**src/rtl/temp_pkg.sv**
```systemverilog
// Shared constants and FSM encoding for the temperature history
// reader and the writer-side controller.
package temp_pkg;

  localparam int DEPTH  = 10;
  localparam int DATA_W = 8;
  localparam int ADDR_W = 4;
  localparam int SUM_W  = 12;

  localparam logic [2:0] S_IDLE   = 3'd0;
  localparam logic [2:0] S_READ   = 3'd1;
  localparam logic [2:0] S_DRAIN  = 3'd2;
  localparam logic [2:0] S_DIVIDE = 3'd3;
  localparam logic [2:0] S_DONE   = 3'd4;

endpackage

```
**src/rtl/seq_divider.sv**
```systemverilog
// Restoring shift-subtract divider, one quotient bit per cycle.
// The first bit is produced on the start edge itself.
module seq_divider #(
  parameter int DVD_W = 12,
  parameter int DVS_W = 4
) (
  input  logic             clk,
  input  logic             rst,
  input  logic             start_i,
  input  logic [DVD_W-1:0] dividend_i,
  input  logic [DVS_W-1:0] divisor_i,
  output logic             done_o,
  output logic [DVD_W-1:0] quot_o
);

  logic [DVS_W-1:0] rem_q, rem_d;
  logic [DVD_W-1:0] quot_q, quot_d;
  logic [3:0]       cnt_q;
  logic             run_q;
  logic             done_q;

  logic [DVS_W-1:0] src_r;
  logic [DVD_W-1:0] src_q;
  logic [DVS_W:0]   sh;
  logic [DVS_W:0]   dvs;
  logic [DVS_W:0]   diff;

  // One restoring step on either fresh operands or the running state
  always_comb begin
    src_r  = start_i ? '0 : rem_q;
    src_q  = start_i ? dividend_i : quot_q;
    sh     = {src_r, src_q[DVD_W-1]};
    dvs    = {1'b0, divisor_i};
    diff   = sh - dvs;
    rem_d  = sh[DVS_W-1:0];
    quot_d = {src_q[DVD_W-2:0], 1'b0};
    if (sh >= dvs) begin
      rem_d  = diff[DVS_W-1:0];
      quot_d = {src_q[DVD_W-2:0], 1'b1};
    end
  end

  // Iteration counter; done pulses the cycle the last bit is in place
  always_ff @(posedge clk) begin
    if (rst) begin
      rem_q  <= '0;
      quot_q <= '0;
      cnt_q  <= '0;
      run_q  <= 1'b0;
      done_q <= 1'b0;
    end else begin
      done_q <= 1'b0;
      if (start_i) begin
        rem_q  <= rem_d;
        quot_q <= quot_d;
        cnt_q  <= 4'(DVD_W - 1);
        run_q  <= 1'b1;
      end else if (run_q) begin
        rem_q  <= rem_d;
        quot_q <= quot_d;
        cnt_q  <= cnt_q - 4'd1;
        if (cnt_q == 4'd1) begin
          run_q  <= 1'b0;
          done_q <= 1'b1;
        end
      end
    end
  end

  assign done_o = done_q;
  assign quot_o = quot_q;

endmodule

```
**src/rtl/temp_stats_reader.sv**
```systemverilog
// Sweeps the temperature history BRAM and reports average,
// maximum and minimum of the valid slots.
module temp_stats_reader #(
  parameter int DEPTH  = temp_pkg::DEPTH,
  parameter int DATA_W = temp_pkg::DATA_W,
  parameter int ADDR_W = temp_pkg::ADDR_W
) (
  input  logic              clk,
  input  logic              rst,
  input  logic              start,
  input  logic [ADDR_W-1:0] entry_count,
  output logic              rd_en,
  output logic [ADDR_W-1:0] rd_addr,
  input  logic [DATA_W-1:0] rd_data,
  output logic              busy,
  output logic              done,
  output logic              stats_valid,
  output logic [DATA_W-1:0] avg_temp,
  output logic [DATA_W-1:0] max_temp,
  output logic [DATA_W-1:0] min_temp
);

  import temp_pkg::*;

  logic [2:0]        state_q, state_d;
  logic [ADDR_W-1:0] n_q, addr_q, n_clamp;
  logic              vld_q;
  logic [SUM_W-1:0]  sum_q, sum_nx, sum_fin;
  logic [DATA_W-1:0] max_q, min_q;
  logic [DATA_W-1:0] avg_o_q, max_o_q, min_o_q, avg_nx;
  logic              sv_q;
  logic              div_start, div_done;
  logic [SUM_W-1:0]  quot;
  logic              go;

  assign n_clamp = (entry_count > ADDR_W'(DEPTH)) ? ADDR_W'(DEPTH)
                                                  : entry_count;
  assign go      = (state_q == S_IDLE) && start;
  assign sum_nx  = sum_q + SUM_W'(rd_data);
  assign sum_fin = vld_q ? sum_nx : sum_q;
  assign div_start = (state_q == S_DRAIN);
  assign avg_nx  = (|quot[SUM_W-1:DATA_W]) ? '1 : quot[DATA_W-1:0];

  seq_divider #(
    .DVD_W(SUM_W),
    .DVS_W(ADDR_W)
  ) u_div (
    .clk       (clk),
    .rst       (rst),
    .start_i   (div_start),
    .dividend_i(sum_fin),
    .divisor_i (n_q),
    .done_o    (div_done),
    .quot_o    (quot)
  );

  // Sweep sequencing
  always_comb begin
    state_d = state_q;
    unique case (state_q)
      S_IDLE:   if (start) state_d = (n_clamp == '0) ? S_DONE : S_READ;
      S_READ:   if (addr_q == n_q - 1'b1) state_d = S_DRAIN;
      S_DRAIN:  state_d = S_DIVIDE;
      S_DIVIDE: if (div_done) state_d = S_DONE;
      S_DONE:   state_d = S_IDLE;
      default:  state_d = S_IDLE;
    endcase
  end

  // State, address, accumulators and result registers
  always_ff @(posedge clk) begin
    if (rst) begin
      state_q <= S_IDLE;
      n_q     <= '0;
      addr_q  <= '0;
      vld_q   <= 1'b0;
      sum_q   <= '0;
      max_q   <= '0;
      min_q   <= '0;
      avg_o_q <= '0;
      max_o_q <= '0;
      min_o_q <= '0;
      sv_q    <= 1'b0;
    end else begin
      state_q <= state_d;
      vld_q   <= (state_q == S_READ);
      if (go) begin
        n_q    <= n_clamp;
        addr_q <= '0;
        sum_q  <= '0;
        max_q  <= '0;
        min_q  <= '1;
        if (n_clamp == '0) begin
          avg_o_q <= '0;
          max_o_q <= '0;
          min_o_q <= '0;
          sv_q    <= 1'b0;
        end
      end else if (vld_q) begin
        sum_q <= sum_nx;
        if (rd_data > max_q) max_q <= rd_data;
        if (rd_data < min_q) min_q <= rd_data;
      end
      if (state_q == S_READ) begin
        addr_q <= (state_d == S_READ) ? addr_q + 1'b1 : '0;
      end
      if ((state_q == S_DIVIDE) && div_done) begin
        avg_o_q <= avg_nx;
        max_o_q <= max_q;
        min_o_q <= min_q;
        sv_q    <= 1'b1;
      end
    end
  end

  assign rd_en       = (state_q == S_READ);
  assign rd_addr     = addr_q;
  assign busy        = (state_q != S_IDLE);
  assign done        = (state_q == S_DONE);
  assign stats_valid = sv_q;
  assign avg_temp    = avg_o_q;
  assign max_temp    = max_o_q;
  assign min_temp    = min_o_q;

endmodule

```
**config.mk**
```make
export PLATFORM = asap7
export DESIGN_NAME = temp_stats_reader
export DESIGN_NICKNAME = d
export VERILOG_FILES = /design/src/rtl/temp_pkg.sv /design/src/rtl/seq_divider.sv /design/src/rtl/temp_stats_reader.sv
export SDC_FILE = /design/constraint.sdc
export NUM_CORES = 1
export LEC_CHECK = 0
export ABC_AREA = 1
export BUFFER_PORTS_ARGS = -buffer_cell BUFx2_ASAP7_75t_R
export CAP_MARGIN = 25
export CORE_UTILIZATION = 37
export CORNER = TC
export CTS_BUF_LIST = BUFx8_ASAP7_75t_R
export CTS_CLUSTER_SIZE = 30
export DETAILED_ROUTE_END_ITERATION = 10
export GPL_TIMING_DRIVEN = 0
export PLACE_DENSITY = 0.58
export SETUP_SLACK_MARGIN = 40.0
export SYNTH_ARGS = -nofsm -noshare
export SYNTH_HDL_FRONTEND = slang
export SYNTH_SLANG_ARGS = --single-unit
```
**constraint.sdc**
```tcl
# times in ps, capacitances in fF
create_clock -name clk -period 391 [get_ports clk]
set_input_delay 0 -clock clk [delete_from_list [all_inputs] [get_ports clk]]
set_output_delay 0 -clock clk [all_outputs]
set_load 1 [all_outputs]
```
**asap7_excerpts/config.mk**
```make
# Excerpt of asap7/config.mk
# The design's config.mk overrides what is set with ?=.
export DONT_USE_CELLS          = *x1p*_ASAP7* *xp*_ASAP7*
export DONT_USE_CELLS          += SDF* ICG*
export PLACE_DENSITY ?= 0.60
export MIN_ROUTING_LAYER       ?= M2
export MIN_CLK_ROUTING_LAYER   ?= M4
export MAX_ROUTING_LAYER       ?= M7
```
**asap7_excerpts/tech.lef**
```lef
# Excerpt of asap7/lef/asap7_tech_1x_201209.lef
LAYER M2
  TYPE ROUTING ;
  DIRECTION HORIZONTAL ;
  WIDTH 0.018 ;
  PITCH 0.045 0.036 ;
END M2
LAYER M3
  TYPE ROUTING ;
  DIRECTION VERTICAL ;
  PITCH 0.036 ;
  WIDTH 0.018 ;
END M3
LAYER M4
  TYPE ROUTING ;
  DIRECTION HORIZONTAL ;
  PITCH 0.048 ;
  WIDTH 0.024 ;
END M4
LAYER M5
  TYPE ROUTING ;
  DIRECTION VERTICAL ;
  PITCH 0.048 ;
  WIDTH 0.024 ;
END M5
LAYER M6
  TYPE ROUTING ;
  DIRECTION HORIZONTAL ;
  PITCH 0.064 ;
  WIDTH 0.032 ;
END M6
LAYER M7
  TYPE ROUTING ;
  DIRECTION VERTICAL ;
  PITCH 0.064 ;
  WIDTH 0.032 ;
  TYPE ROUTING ;
  DIRECTION VERTICAL ;
END M7
# Excerpt of asap7/lef/asap7sc7p5t_28_R_1x_220121a.lef
SITE asap7sc7p5t
  CLASS CORE ;
  SIZE 0.054 BY 0.270 ;
END asap7sc7p5t
```
**asap7_excerpts/setRC.tcl**
```tcl
# Excerpt of asap7/setRC.tcl
# kohm/um and fF/um, for estimates until the routed wires are extracted.
set_layer_rc -layer M2 -resistance 4.62311E-02 -capacitance 1.84542E-01
set_layer_rc -layer M3 -resistance 3.63251E-02 -capacitance 1.53955E-01
set_layer_rc -layer M4 -resistance 2.03083E-02 -capacitance 1.89434E-01
set_layer_rc -layer M5 -resistance 1.93005E-02 -capacitance 1.71593E-01
set_layer_rc -layer M6 -resistance 1.18619E-02 -capacitance 1.76146E-01
set_layer_rc -layer M7 -resistance 1.25311E-02 -capacitance 1.47030E-01
set_wire_rc -signal -resistance 3.23151E-02 -capacitance 1.73323E-01
set_wire_rc -clock -resistance 5.13971E-02 -capacitance 1.44549E-01
```
**asap7_excerpts/cells.lib**
```liberty
/* An excerpt, not the whole library; the values are those that the flow read. Cells: for some kinds
   of gate, the type with the most total area after synthesis. It also covers part of the worst
   setup path after layout. Delay tables are given for some arcs of that path, cut to the rows and
   columns near its slews and loads. Of an arc's conditions, only those that set its delay on the
   path are kept. All files have the units and conditions of the first. Other cells, attributes and
   tables are omitted. */
/* asap7/lib/NLDM/asap7sc7p5t_AO_RVT_TT_nldm_211120.lib.gz */
library (asap7sc7p5t_AO_RVT_TT_nldm_211120) {
  delay_model : table_lookup;
  capacitive_load_unit (1,ff);
  leakage_power_unit : "1pW";
  time_unit : "1ps";
  voltage_unit : "1V";
  nom_temperature : 25;
  nom_voltage : 0.7;
  operating_conditions (PVT_0P7V_25C) {
    process : 1;
    temperature : 25;
    voltage : 0.7;
  }
  lu_table_template (delay_template_7x7_x1) {
    variable_1 : input_net_transition;
    variable_2 : total_output_net_capacitance;
  }
  cell (AO21x1_ASAP7_75t_R) {
    area : 0.08748;
    pin (Y) {
      direction : output;
      function : "(A1 * A2) + (B)";
      timing () {
        related_pin : "A1";
        timing_sense : positive_unate;
        timing_type : combinational;
        cell_fall (delay_template_7x7_x1) {
          index_1 ("20, 40");
          index_2 ("0.72, 1.44, 2.88");
          values ( \
            "24.4273, 27.4572, 32.7291", \
            "29.9196, 33.0527, 38.3962" \
          );
        }
      }
    }
    pin (A1) {
      direction : input;
      capacitance : 0.556025;
    }
    pin (A2) {
      direction : input;
      capacitance : 0.57002;
    }
    pin (B) {
      direction : input;
      capacitance : 0.570737;
    }
  }
  cell (AOI21x1_ASAP7_75t_R) {
    area : 0.11664;
    leakage_power () {
      value : 126.959;
    }
    pin (Y) {
      direction : output;
      function : "(!A1 * !B) + (!A2 * !B)";
    }
    pin (A1) {
      direction : input;
      capacitance : 1.11252;
    }
    pin (A2) {
      direction : input;
      capacitance : 0.963289;
    }
    pin (B) {
      direction : input;
      capacitance : 1.13437;
    }
  }
}
/* asap7/lib/NLDM/asap7sc7p5t_INVBUF_RVT_TT_nldm_220122.lib.gz */
library (asap7sc7p5t_INVBUF_RVT_TT_nldm_211120) {
  cell (INVx1_ASAP7_75t_R) {
    area : 0.04374;
    leakage_power () {
      value : 51.1588;
    }
    pin (Y) {
      direction : output;
      function : "!A";
    }
    pin (A) {
      direction : input;
      capacitance : 0.619928;
    }
  }
}
/* asap7/lib/NLDM/asap7sc7p5t_OA_RVT_TT_nldm_211120.lib.gz */
library (asap7sc7p5t_OA_RVT_TT_nldm_211120) {
  lu_table_template (delay_template_7x7_x1) {
    variable_1 : input_net_transition;
    variable_2 : total_output_net_capacitance;
  }
  cell (OAI21x1_ASAP7_75t_R) {
    area : 0.11664;
    pin (Y) {
      direction : output;
      function : "(!A1 * !A2) + (!B)";
      timing () {
        related_pin : "B";
        timing_sense : negative_unate;
        timing_type : combinational;
        when : "(!A1 * A2)";
        cell_rise (delay_template_7x7_x1) {
          index_1 ("10, 20, 40");
          index_2 ("0.72, 1.44");
          values ( \
            "7.60253, 9.22537", \
            "10.0604, 12.2765", \
            "13.3827, 16.5399" \
          );
        }
      }
    }
    pin (A1) {
      direction : input;
      capacitance : 1.1124;
    }
    pin (A2) {
      direction : input;
      capacitance : 0.952497;
    }
    pin (B) {
      direction : input;
      capacitance : 1.25069;
    }
  }
}
/* asap7/lib/NLDM/asap7sc7p5t_SEQ_RVT_TT_nldm_220123.lib */
library (asap7sc7p5t_SEQ_RVT_TT_nldm_220123) {
  cell (DFFHQNx1_ASAP7_75t_R) {
    area : 0.2916;
    leakage_power () {
      value : 229.737;
    }
    pin (QN) {
      direction : output;
      function : "IQN";
    }
    pin (CLK) {
      direction : input;
      capacitance : 0.474736;
    }
    pin (D) {
      direction : input;
      capacitance : 0.558822;
    }
    ff (IQN,IQNN) {
      clocked_on : "CLK";
      next_state : "!D";
    }
  }
}
/* asap7/lib/NLDM/asap7sc7p5t_SIMPLE_RVT_TT_nldm_211120.lib.gz */
library (asap7sc7p5t_SIMPLE_RVT_TT_nldm_211120) {
  lu_table_template (delay_template_7x7_x1) {
    variable_1 : input_net_transition;
    variable_2 : total_output_net_capacitance;
  }
  cell (AND3x2_ASAP7_75t_R) {
    area : 0.10206;
    pin (Y) {
      direction : output;
      function : "(A * B * C)";
      timing () {
        related_pin : "A";
        timing_sense : positive_unate;
        timing_type : combinational;
        cell_fall (delay_template_7x7_x1) {
          index_1 ("5, 10, 20, 40");
          index_2 ("2.88, 5.76, 11.52");
          values ( \
            "19.2358, 24.3309, 33.9021", \
            "21.0915, 26.1966, 35.777", \
            "24.5853, 29.6559, 39.1871", \
            "30.462, 35.7047, 45.2782" \
          );
        }
      }
    }
    pin (A) {
      direction : input;
      capacitance : 0.590458;
    }
    pin (B) {
      direction : input;
      capacitance : 0.550805;
    }
    pin (C) {
      direction : input;
      capacitance : 0.584114;
    }
  }
  cell (NAND2x2_ASAP7_75t_R) {
    area : 0.1458;
    pin (Y) {
      direction : output;
      function : "(!A) + (!B)";
      timing () {
        related_pin : "A";
        timing_sense : negative_unate;
        timing_type : combinational;
        cell_rise (delay_template_7x7_x1) {
          index_1 ("10, 20");
          index_2 ("1.44, 2.88");
          values ( \
            "12.0015, 14.9962", \
            "15.6461, 18.69" \
          );
        }
      }
    }
    pin (A) {
      direction : input;
      capacitance : 1.92205;
    }
    pin (B) {
      direction : input;
      capacitance : 2.03952;
    }
  }
}
```
After elaboration in Yosys (flattened, before gate mapping):

Index checks and enable logic that the tools add are counted.

* magnitude comparators: 4
* eq/ne operators: 7
* reduce and logical (&&, ||, !) cells: 18
* add/subtract/negate cells: 5
* bitwise operators: 1
* muxes and demuxes: 36

Operator list (count)
* 8-bit 2-to-1 mux: 9
* 12-bit 2-to-1 mux: 4
* 4-bit 2-to-1 mux: 10
* 12-bit by 8-bit adder with 12-bit output: 1
* 3-bit 2-to-1 mux: 4
* 3-bit case mux with 4 select lines: 1
* 2-bit nonzero test: 6
* 8-bit greater-than comparator: 1
* 8-bit < comparator: 1
* 1-bit 2-to-1 mux: 8
* 4-bit by 1-bit subtractor with 4-bit output, second input constant: 2
* 3-bit by 1-bit equality test with 1-bit output, second input constant: 2
* 3-bit by 2-bit equality test with 1-bit output, second input constant: 2
* 2-bit AND reduction: 3
* 5-bit by 4-bit >= comparator with 1-bit output: 1
* 4-bit by 1-bit adder with 4-bit output, second input constant: 1
* 4-bit by 1-bit equality test with 1-bit output, second input constant: 1
* 4-bit equality test: 1
* 4-bit greater-than comparator, second input constant: 1
* 4-bit zero test: 1
* 2-bit OR reduction: 2
* 4-bit OR reduction: 1
* 4-bit subtractor: 1
* 3-bit equality test, second input constant: 1
* 5 further kinds: 6

* input bits: 15
* word-level logic and storage cells: 88
* flip-flop bits (word level): 87
* output and inout bits: 32

Depth between registers and ports, before layout:

* word-level depth: 9
* gate-level depth with buffers: 16
* mapped depth without buffers: 16

Cells and area by module:

From an unflattened synthesis, not the netlist that was laid out.

* cells, all modules: 682
* area, all modules: 80.584 um^2

Modules (own cells, without submodules)
* temp_stats_reader: area each 61.717 um^2, cells an instance 520, instances 1
* seq_divider: area each 18.867 um^2, cells an instance 162, instances 1

Worst setup path before layout:

No wires, ideal clock.

* path kind: flip-flop to flip-flop
* start: reg sum_q[0]
* end: reg u_div.quot_q[11], in the netlist u_div.quot_o[11]
* required time: 370.1 ps
* cell stages (with the launch flop): 16
* period minus slack after synthesis: 372.3 ps
* setup slack: 18.7 ps
* path buffers: 0
* arrival: 351.4 ps
* setup time: 20.9 ps
* path through: DFFHQNx1 > INVx1 > NAND2x2 > OAI21x1 > AOI21x1 > INVx1 > FAx1 > NOR2x1 > INVx1 > AOI22x1 > AO21x1 > AND3x1 > NAND2x1 > XOR2x2 > OR3x1 > OAI21x1

* longest elaborated chain between the ends: 5

Ends and longest elaborated chain
* start: declaration: line temp_stats_reader.sv:28 `logic [SUM_W-1:0] sum_q, sum_nx, sum_fin;`
* start signal: assignment: line temp_stats_reader.sv:100 `sum_q <= sum_nx;`
* 12-bit by 8-bit adder with 12-bit output *: line temp_stats_reader.sv:39 `assign sum_nx = sum_q + SUM_W'(rd_data);`
* 12-bit 2-to-1 mux *
* 12-bit 2-to-1 mux *: line seq_divider.sv:31 `src_q = start_i ? dividend_i : quot_q;`
* 12-bit 2-to-1 mux: line seq_divider.sv:58 `end else if (run_q) begin`
* 12-bit 2-to-1 mux *: line seq_divider.sv:53 `if (start_i) begin`
* end signal: assignment: line seq_divider.sv:55 `quot_q <= quot_d;`
* end signal: assignment: line seq_divider.sv:60 `quot_q <= quot_d;`
* end: declaration: line seq_divider.sv:17 `logic [DVD_W-1:0] quot_q, quot_d;`

Every way passes the cells marked *; elsewhere a longest branch is shown, timed or not. The select of a mux whose other input is x is not followed.
A chain may end at the register's enable or synchronous reset.

Worst setup path after layout:

Ends and elaborated chain as after synthesis.

Cells and area after synthesis, for the excerpt's cell types:

Instances and area
* DFFHQNx1: count 87, area of all instances 25.369 um^2
* AOI21x1: count 43, area of all instances 5.016 um^2
* INVx1: count 105, area of all instances 4.593 um^2
* AO21x1: count 48, area of all instances 4.199 um^2
* OAI21x1: count 18, area of all instances 2.100 um^2
* NAND2x2: count 2, area of all instances 0.292 um^2
* types not in the excerpt (29): count 285, area of all instances 29.495 um^2
* all cells: count 588, area of all instances 71.063 um^2

Slew, load and delay along the final worst setup path:

Loads are pin plus wire capacitance. Wire resistance can move a delay away from a plain table lookup.

* path kind: flip-flop to flip-flop
* launch clock arrival: 53.9 ps

Arc by arc
* DFFHQNx1: pins CLK->QN, edge in and out rise->rise, wire delay to the input 0.0 ps, input slew 17.1 ps, output load 1.21 fF, arc delay 54.2 ps
* INVx2: pins A->Y, edge in and out rise->fall, wire delay to the input 0.0 ps, input slew 22.3 ps, output load 2.71 fF, arc delay 12.9 ps
* NAND2x2: pins A->Y, edge in and out fall->rise, wire delay to the input 0.3 ps, input slew 14.5 ps, output load 2.21 fF, arc delay 15.2 ps
* OAI21x1: pins B->Y, edge in and out rise->fall, wire delay to the input 0.2 ps, input slew 17.3 ps, output load 1.16 fF, arc delay 13.2 ps
* AOI21x1: pins A1->Y, edge in and out fall->rise, wire delay to the input 0.1 ps, input slew 17.9 ps, output load 2.21 fF, arc delay 18.9 ps
* INVx2: pins A->Y, edge in and out rise->fall, wire delay to the input 0.4 ps, input slew 27.8 ps, output load 2.60 fF, arc delay 13.8 ps
* FAx1: pins A->CON, edge in and out fall->rise, wire delay to the input 0.2 ps, input slew 15.4 ps, output load 2.07 fF, arc delay 33.3 ps
* NOR2x1: pins B->Y, edge in and out rise->fall, wire delay to the input 0.2 ps, input slew 54.9 ps, output load 1.20 fF, arc delay 20.3 ps
* INVx2: pins A->Y, edge in and out fall->rise, wire delay to the input 0.0 ps, input slew 21.3 ps, output load 2.20 fF, arc delay 13.3 ps
* AOI22x1: pins A1->Y, edge in and out rise->fall, wire delay to the input 0.2 ps, input slew 15.3 ps, output load 1.58 fF, arc delay 12.8 ps
* AO21x1: pins A1->Y, edge in and out fall->fall, wire delay to the input 0.2 ps, input slew 23.0 ps, output load 0.79 fF, arc delay 25.5 ps
* AND3x2: pins A->Y, edge in and out fall->fall, wire delay to the input 0.1 ps, input slew 10.4 ps, output load 3.69 fF, arc delay 22.5 ps
* NAND2x2: pins A->Y, edge in and out fall->rise, wire delay to the input 0.3 ps, input slew 17.4 ps, output load 1.90 fF, arc delay 15.6 ps
* XOR2x2: pins A->Y, edge in and out rise->fall, wire delay to the input 0.1 ps, input slew 17.9 ps, output load 2.38 fF, arc delay 31.7 ps
* OR3x1: pins A->Y, edge in and out fall->fall, wire delay to the input 0.3 ps, input slew 15.4 ps, output load 1.52 fF, arc delay 32.2 ps
* OAI21x1: pins B->Y, edge in and out fall->rise, wire delay to the input 0.2 ps, input slew 18.1 ps, output load 0.60 fF, arc delay 9.2 ps

* arrival: 401.6 ps
* required time: 432.1 ps
* setup slack: 30.5 ps

==> impl_results.md <==
* Run status: finished, final reports clean
* Crit path largest cell delay at 54 ps
* CTS tree: done
* Max-cap violations at 0
* Detail-routed via count per cell at between 6 and 7
* Xor and xnor fraction of the mapped netlist area at under 10%
* Number of buffers added by the clock tree synthesis step at 9
* Total power per unit cell area at a little under 7000 mW/mm²
* Worst endpoint required time at 432 ps
* Number of DRC violations after detailed-routing iteration 0 at 60
* Clock Tree Root: BUFx8
* Global Route Usage Sum at under 10%
* Detailed placement HPWL at ~1100 µm
* Fraction of registers with async set or reset after synthesis at 0%
* Clock edge transition at the registers on the reported setup and hold paths at between 15 and 20 ps
* Cell Count, Final, Fillers Out at 781
* Number of H-tree branching levels at 3
* Post-route clock period utilization at 92.2%
* Yosys warning count at 1
* Max-slew headroom at the worst pin at 74.9%
* Transition at the pin with the smallest max-transition slack at between 80 and 90 ps
* Library cell appearing most often on the critical path: INVx2
* Die height at ~16 µm
* Least setup slack across all paths after layout at 30.5 ps
* Pre-CTS setup slack at approximately 7.2 ps
* Sink Count at 87
* Simple-gate portion of the synthesized area at 21.2%
* Maximum fanout along the worst path at 3
* HP Class: in2reg
* Number of routed nets with antenna violations at 0
* Port buffer count at 41
* Arrival time at the worst endpoint at between 400 and 500 ps
* Accumulated negative setup slack at 0 ps
* Cell with the most instances after synthesis: INVx1
* Sum of overflow across all layers after global routing at 0
* Effective utilization at floorplan at 37.3%
* Kind of launch point of the worst setup path: register
* Layout filler cell count at 1017
* Post-route M2 wirelength at roughly 620 µm
* Synthesized-area fraction occupied by ao, oa, aoi and oai cells at 27.0%
* Worst hold margin at 2.74 ps
* Final count of negative-setup-slack endpoints at 0
* Area after detailed placement at ~77 µm²
* Final-stage net count at 693
* Critical Setup Path Class: reg2reg
* Unrepaired setup endpoints after global routing: yes
* Area of the core at 190 µm²
* Diodes inserted at 0
* Number of different library cells in the post-synthesis netlist at 35
* Wire length after detailed routing at 1450 µm
* Final Max Slew Viols at 0
* I/O pin count at 47
* Adder-cell share of the synthesized area at 1.05%
* Area of the multi-input gates at 38.8 µm²
* Post-synthesis average cell area at 0.121 µm²
* Fraction of post-synthesis cell area in the top cell type by area at 35.7%
* Clock insertion delay at the later pin of the skew report at between 50 and 60 ps
* Most used DFF post-synth: DFFHQNx1
* CP max-delay cell: DFFHQNx1
* Hold Vio Cnt, Final at 0
* Combinational family with the most area after synthesis: compound AO/OA/AOI/OAI gates
* Placed instance count at ~730
* Die Footprint at 251 µm²
* Commonest cells in the netlist: INVx1, DFFHQNx1, NOR2x1, AO21x1, AOI21x1
* Routed vias at between 5000 and 6000
* Number of global-route vias before repair at just under 5000
* Fin crit period at 360 ps
* Total standard cell area after synthesis at 71.1 µm²
* Post-detailed-route wirelength per cell at 1.86 µm
* Leakage at 0.0770 µW
* Cell types occupying the most area after synthesis: DFFHQNx1, AOI21x1, INVx1
* Number of register bits inferred by synthesis at 87
* DRC violation count after routing at 0
* Count of standard-cell rows at 51
* Routed length on M4 at 69 µm
* Clock Skew at between 3 and 4 ps
* Buffers from clock root to sink, at most at 2
* Cell area after layout at 82.0 µm²
* CP cell instances: INVx2 -> NAND2x2 -> OAI21x1 -> AOI21x1 -> INVx2 -> FAx1 -> NOR2x1 -> INVx2 -> AOI22x1 -> AO21x1 -> AND3x2 -> NAND2x2 -> XOR2x2 -> OR3x1 -> OAI21x1
* M3 layer wire length in the routed design at 719 µm
* Register cell area after layout at about 25 µm²
* Post-synthesis sequential area ratio at 35.7%
* Maximum clock rate at 2.77 GHz
* Critical Path End Type: register
* Maximum number of pins on one net before global-route repair at 15
* Number of optimization iterations in the first detailed-route pass at 3
* Area growth syn-to-layout at 15.4%
* Cell count after synthesis at 588
* Layout cell share with drive strength beyond 1 at 32.5%
* GPL Wtd Cong at approximately 0.56
* IR drop worst, VDD at between 1.5 and 2 mV
* Synth area leader: DFFHQNx1
* Synthesized Nets at 606
* Global-route wire length before repair at 2330 µm
* Die width at 15.9 µm
per-stage QoR:
stage          power [µW]  util [%]
2_1_floorplan         365         -
3_3_place_gp          379      40.5
3_5_place_dp          379      40.5
4_1_cts               562      42.7
5_1_grt               575      43.1
6_report              560      43.1
cell type report:
cell class / instances / share of cell area [%]
buffer: 27 / 2.79
multi-input combinational: 368 / 47.4
timing repair buffer: 76 / 7.04
sequential: 87 / 30.9
clock inverter: 6 / 0.551
clock buffer: 9 / 1.92
tap: 102 / 3.63
inverter: 106 / 5.78
critical path: cells and delay by family (launching register included):
kind,cells,cell delay [ps]
XOR/XNOR,1,32
buffers and inverters,3,40
adder cells (fa/ha/maj),1,33
AO/OA/AOI/OAI,5,80
flip-flops,1,54
AND/OR/NAND/NOR,5,106
sequential cells by signal (all words and copies together), names as in the netlist:
| name | flops |
|---|---|
| sum_q | 12 |
| max_temp | 8 |
| u_div.rem_q | 4 |
| u_div.done_o | 1 |
| avg_temp | 8 |
| min_q | 8 |
| state_q | 3 |
| max_q | 8 |
| vld_q | 1 |
| min_temp | 8 |
| u_div.cnt_q | 4 |
| u_div.run_q | 1 |
| stats_valid | 1 |
| u_div.quot_o | 12 |
| rd_addr | 4 |
| n_q | 4 |
placed cells by master, fill, tap and decap left out, types with 9 or more instances in the layout:
cell type / synthesis / routed
OA21x2: 18 / 18
AND3x1: 14 / 13
AOI21x1: 43 / 43
NAND2x1: 42 / 41
BUFx8: 0 / 9
AND2x2: 37 / 37
XOR2x2: 15 / 15
BUFx3: 4 / 20
DFFHQNx1: 87 / 87
NOR2x1: 50 / 50
OR3x1: 14 / 14
BUFx2: 19 / 79
AO21x1: 48 / 47
OAI21x1: 18 / 18
INVx1: 105 / 99
AO32x1: 18 / 18
kinds of logic after synthesis:
kind of cell / after synthesis
simple gates: 168
xor+xnor: 23
flops: 87
buf+inv: 133
compound gates: 173
fa+ha+maj: 4
timing repair:
action                                  4_1_cts  5_1_grt
endpoints found under the setup margin        8       16
resized for setup                             3        3
setup buffers                                 9        7
hold endpoints to repair                     17        0
pin swaps                                    13       10
hold buffers                                 19        0
power breakdown:
part	leakage [µW]	internal [µW]	total [µW]	switching, µW
logic	0.0552	43.3	97.3	54.0
registers	0.0192	273	281	7.16
clock network	0.00263	84.8	182	97.4
total	0.0770	401	560	159
per-layer routing:
| metal | global-route usage [%] | up-vias | part of all wire (%) |
|---|---|---|---|
| M1 | - | 2075 | - |
| M2 | 16.7 | 2777 | 43 |
| M3 | 15.1 | 159 | 49 |
| M4 | 1.53 | 39 | 4.7 |
| M5 | 2.12 | 0 | 2.8 |
| M6 | 0 | 0 | 0 |
| M7 | 0 | - | 0 |
path summary, 6_finish.rpt:
check	from	endpoint	slack (ps)	depth (start not counted)
setup / recovery	sum_q[0]$_SDFF_PP0_	u_div.quot_o[11]$_SDFFE_PP0P_	31	15
setup reg to reg	sum_q[0]$_SDFF_PP0_	u_div.quot_o[11]$_SDFFE_PP0P_	31	15
hold / removal	rd_data[6]	max_q[6]$_SDFFE_PP0P_	3	5
hold reg to reg	max_q[4]$_SDFFE_PP0P_	max_q[4]$_SDFFE_PP0P_	58	1
Note: power is estimated with default switching activity, not from simulation.
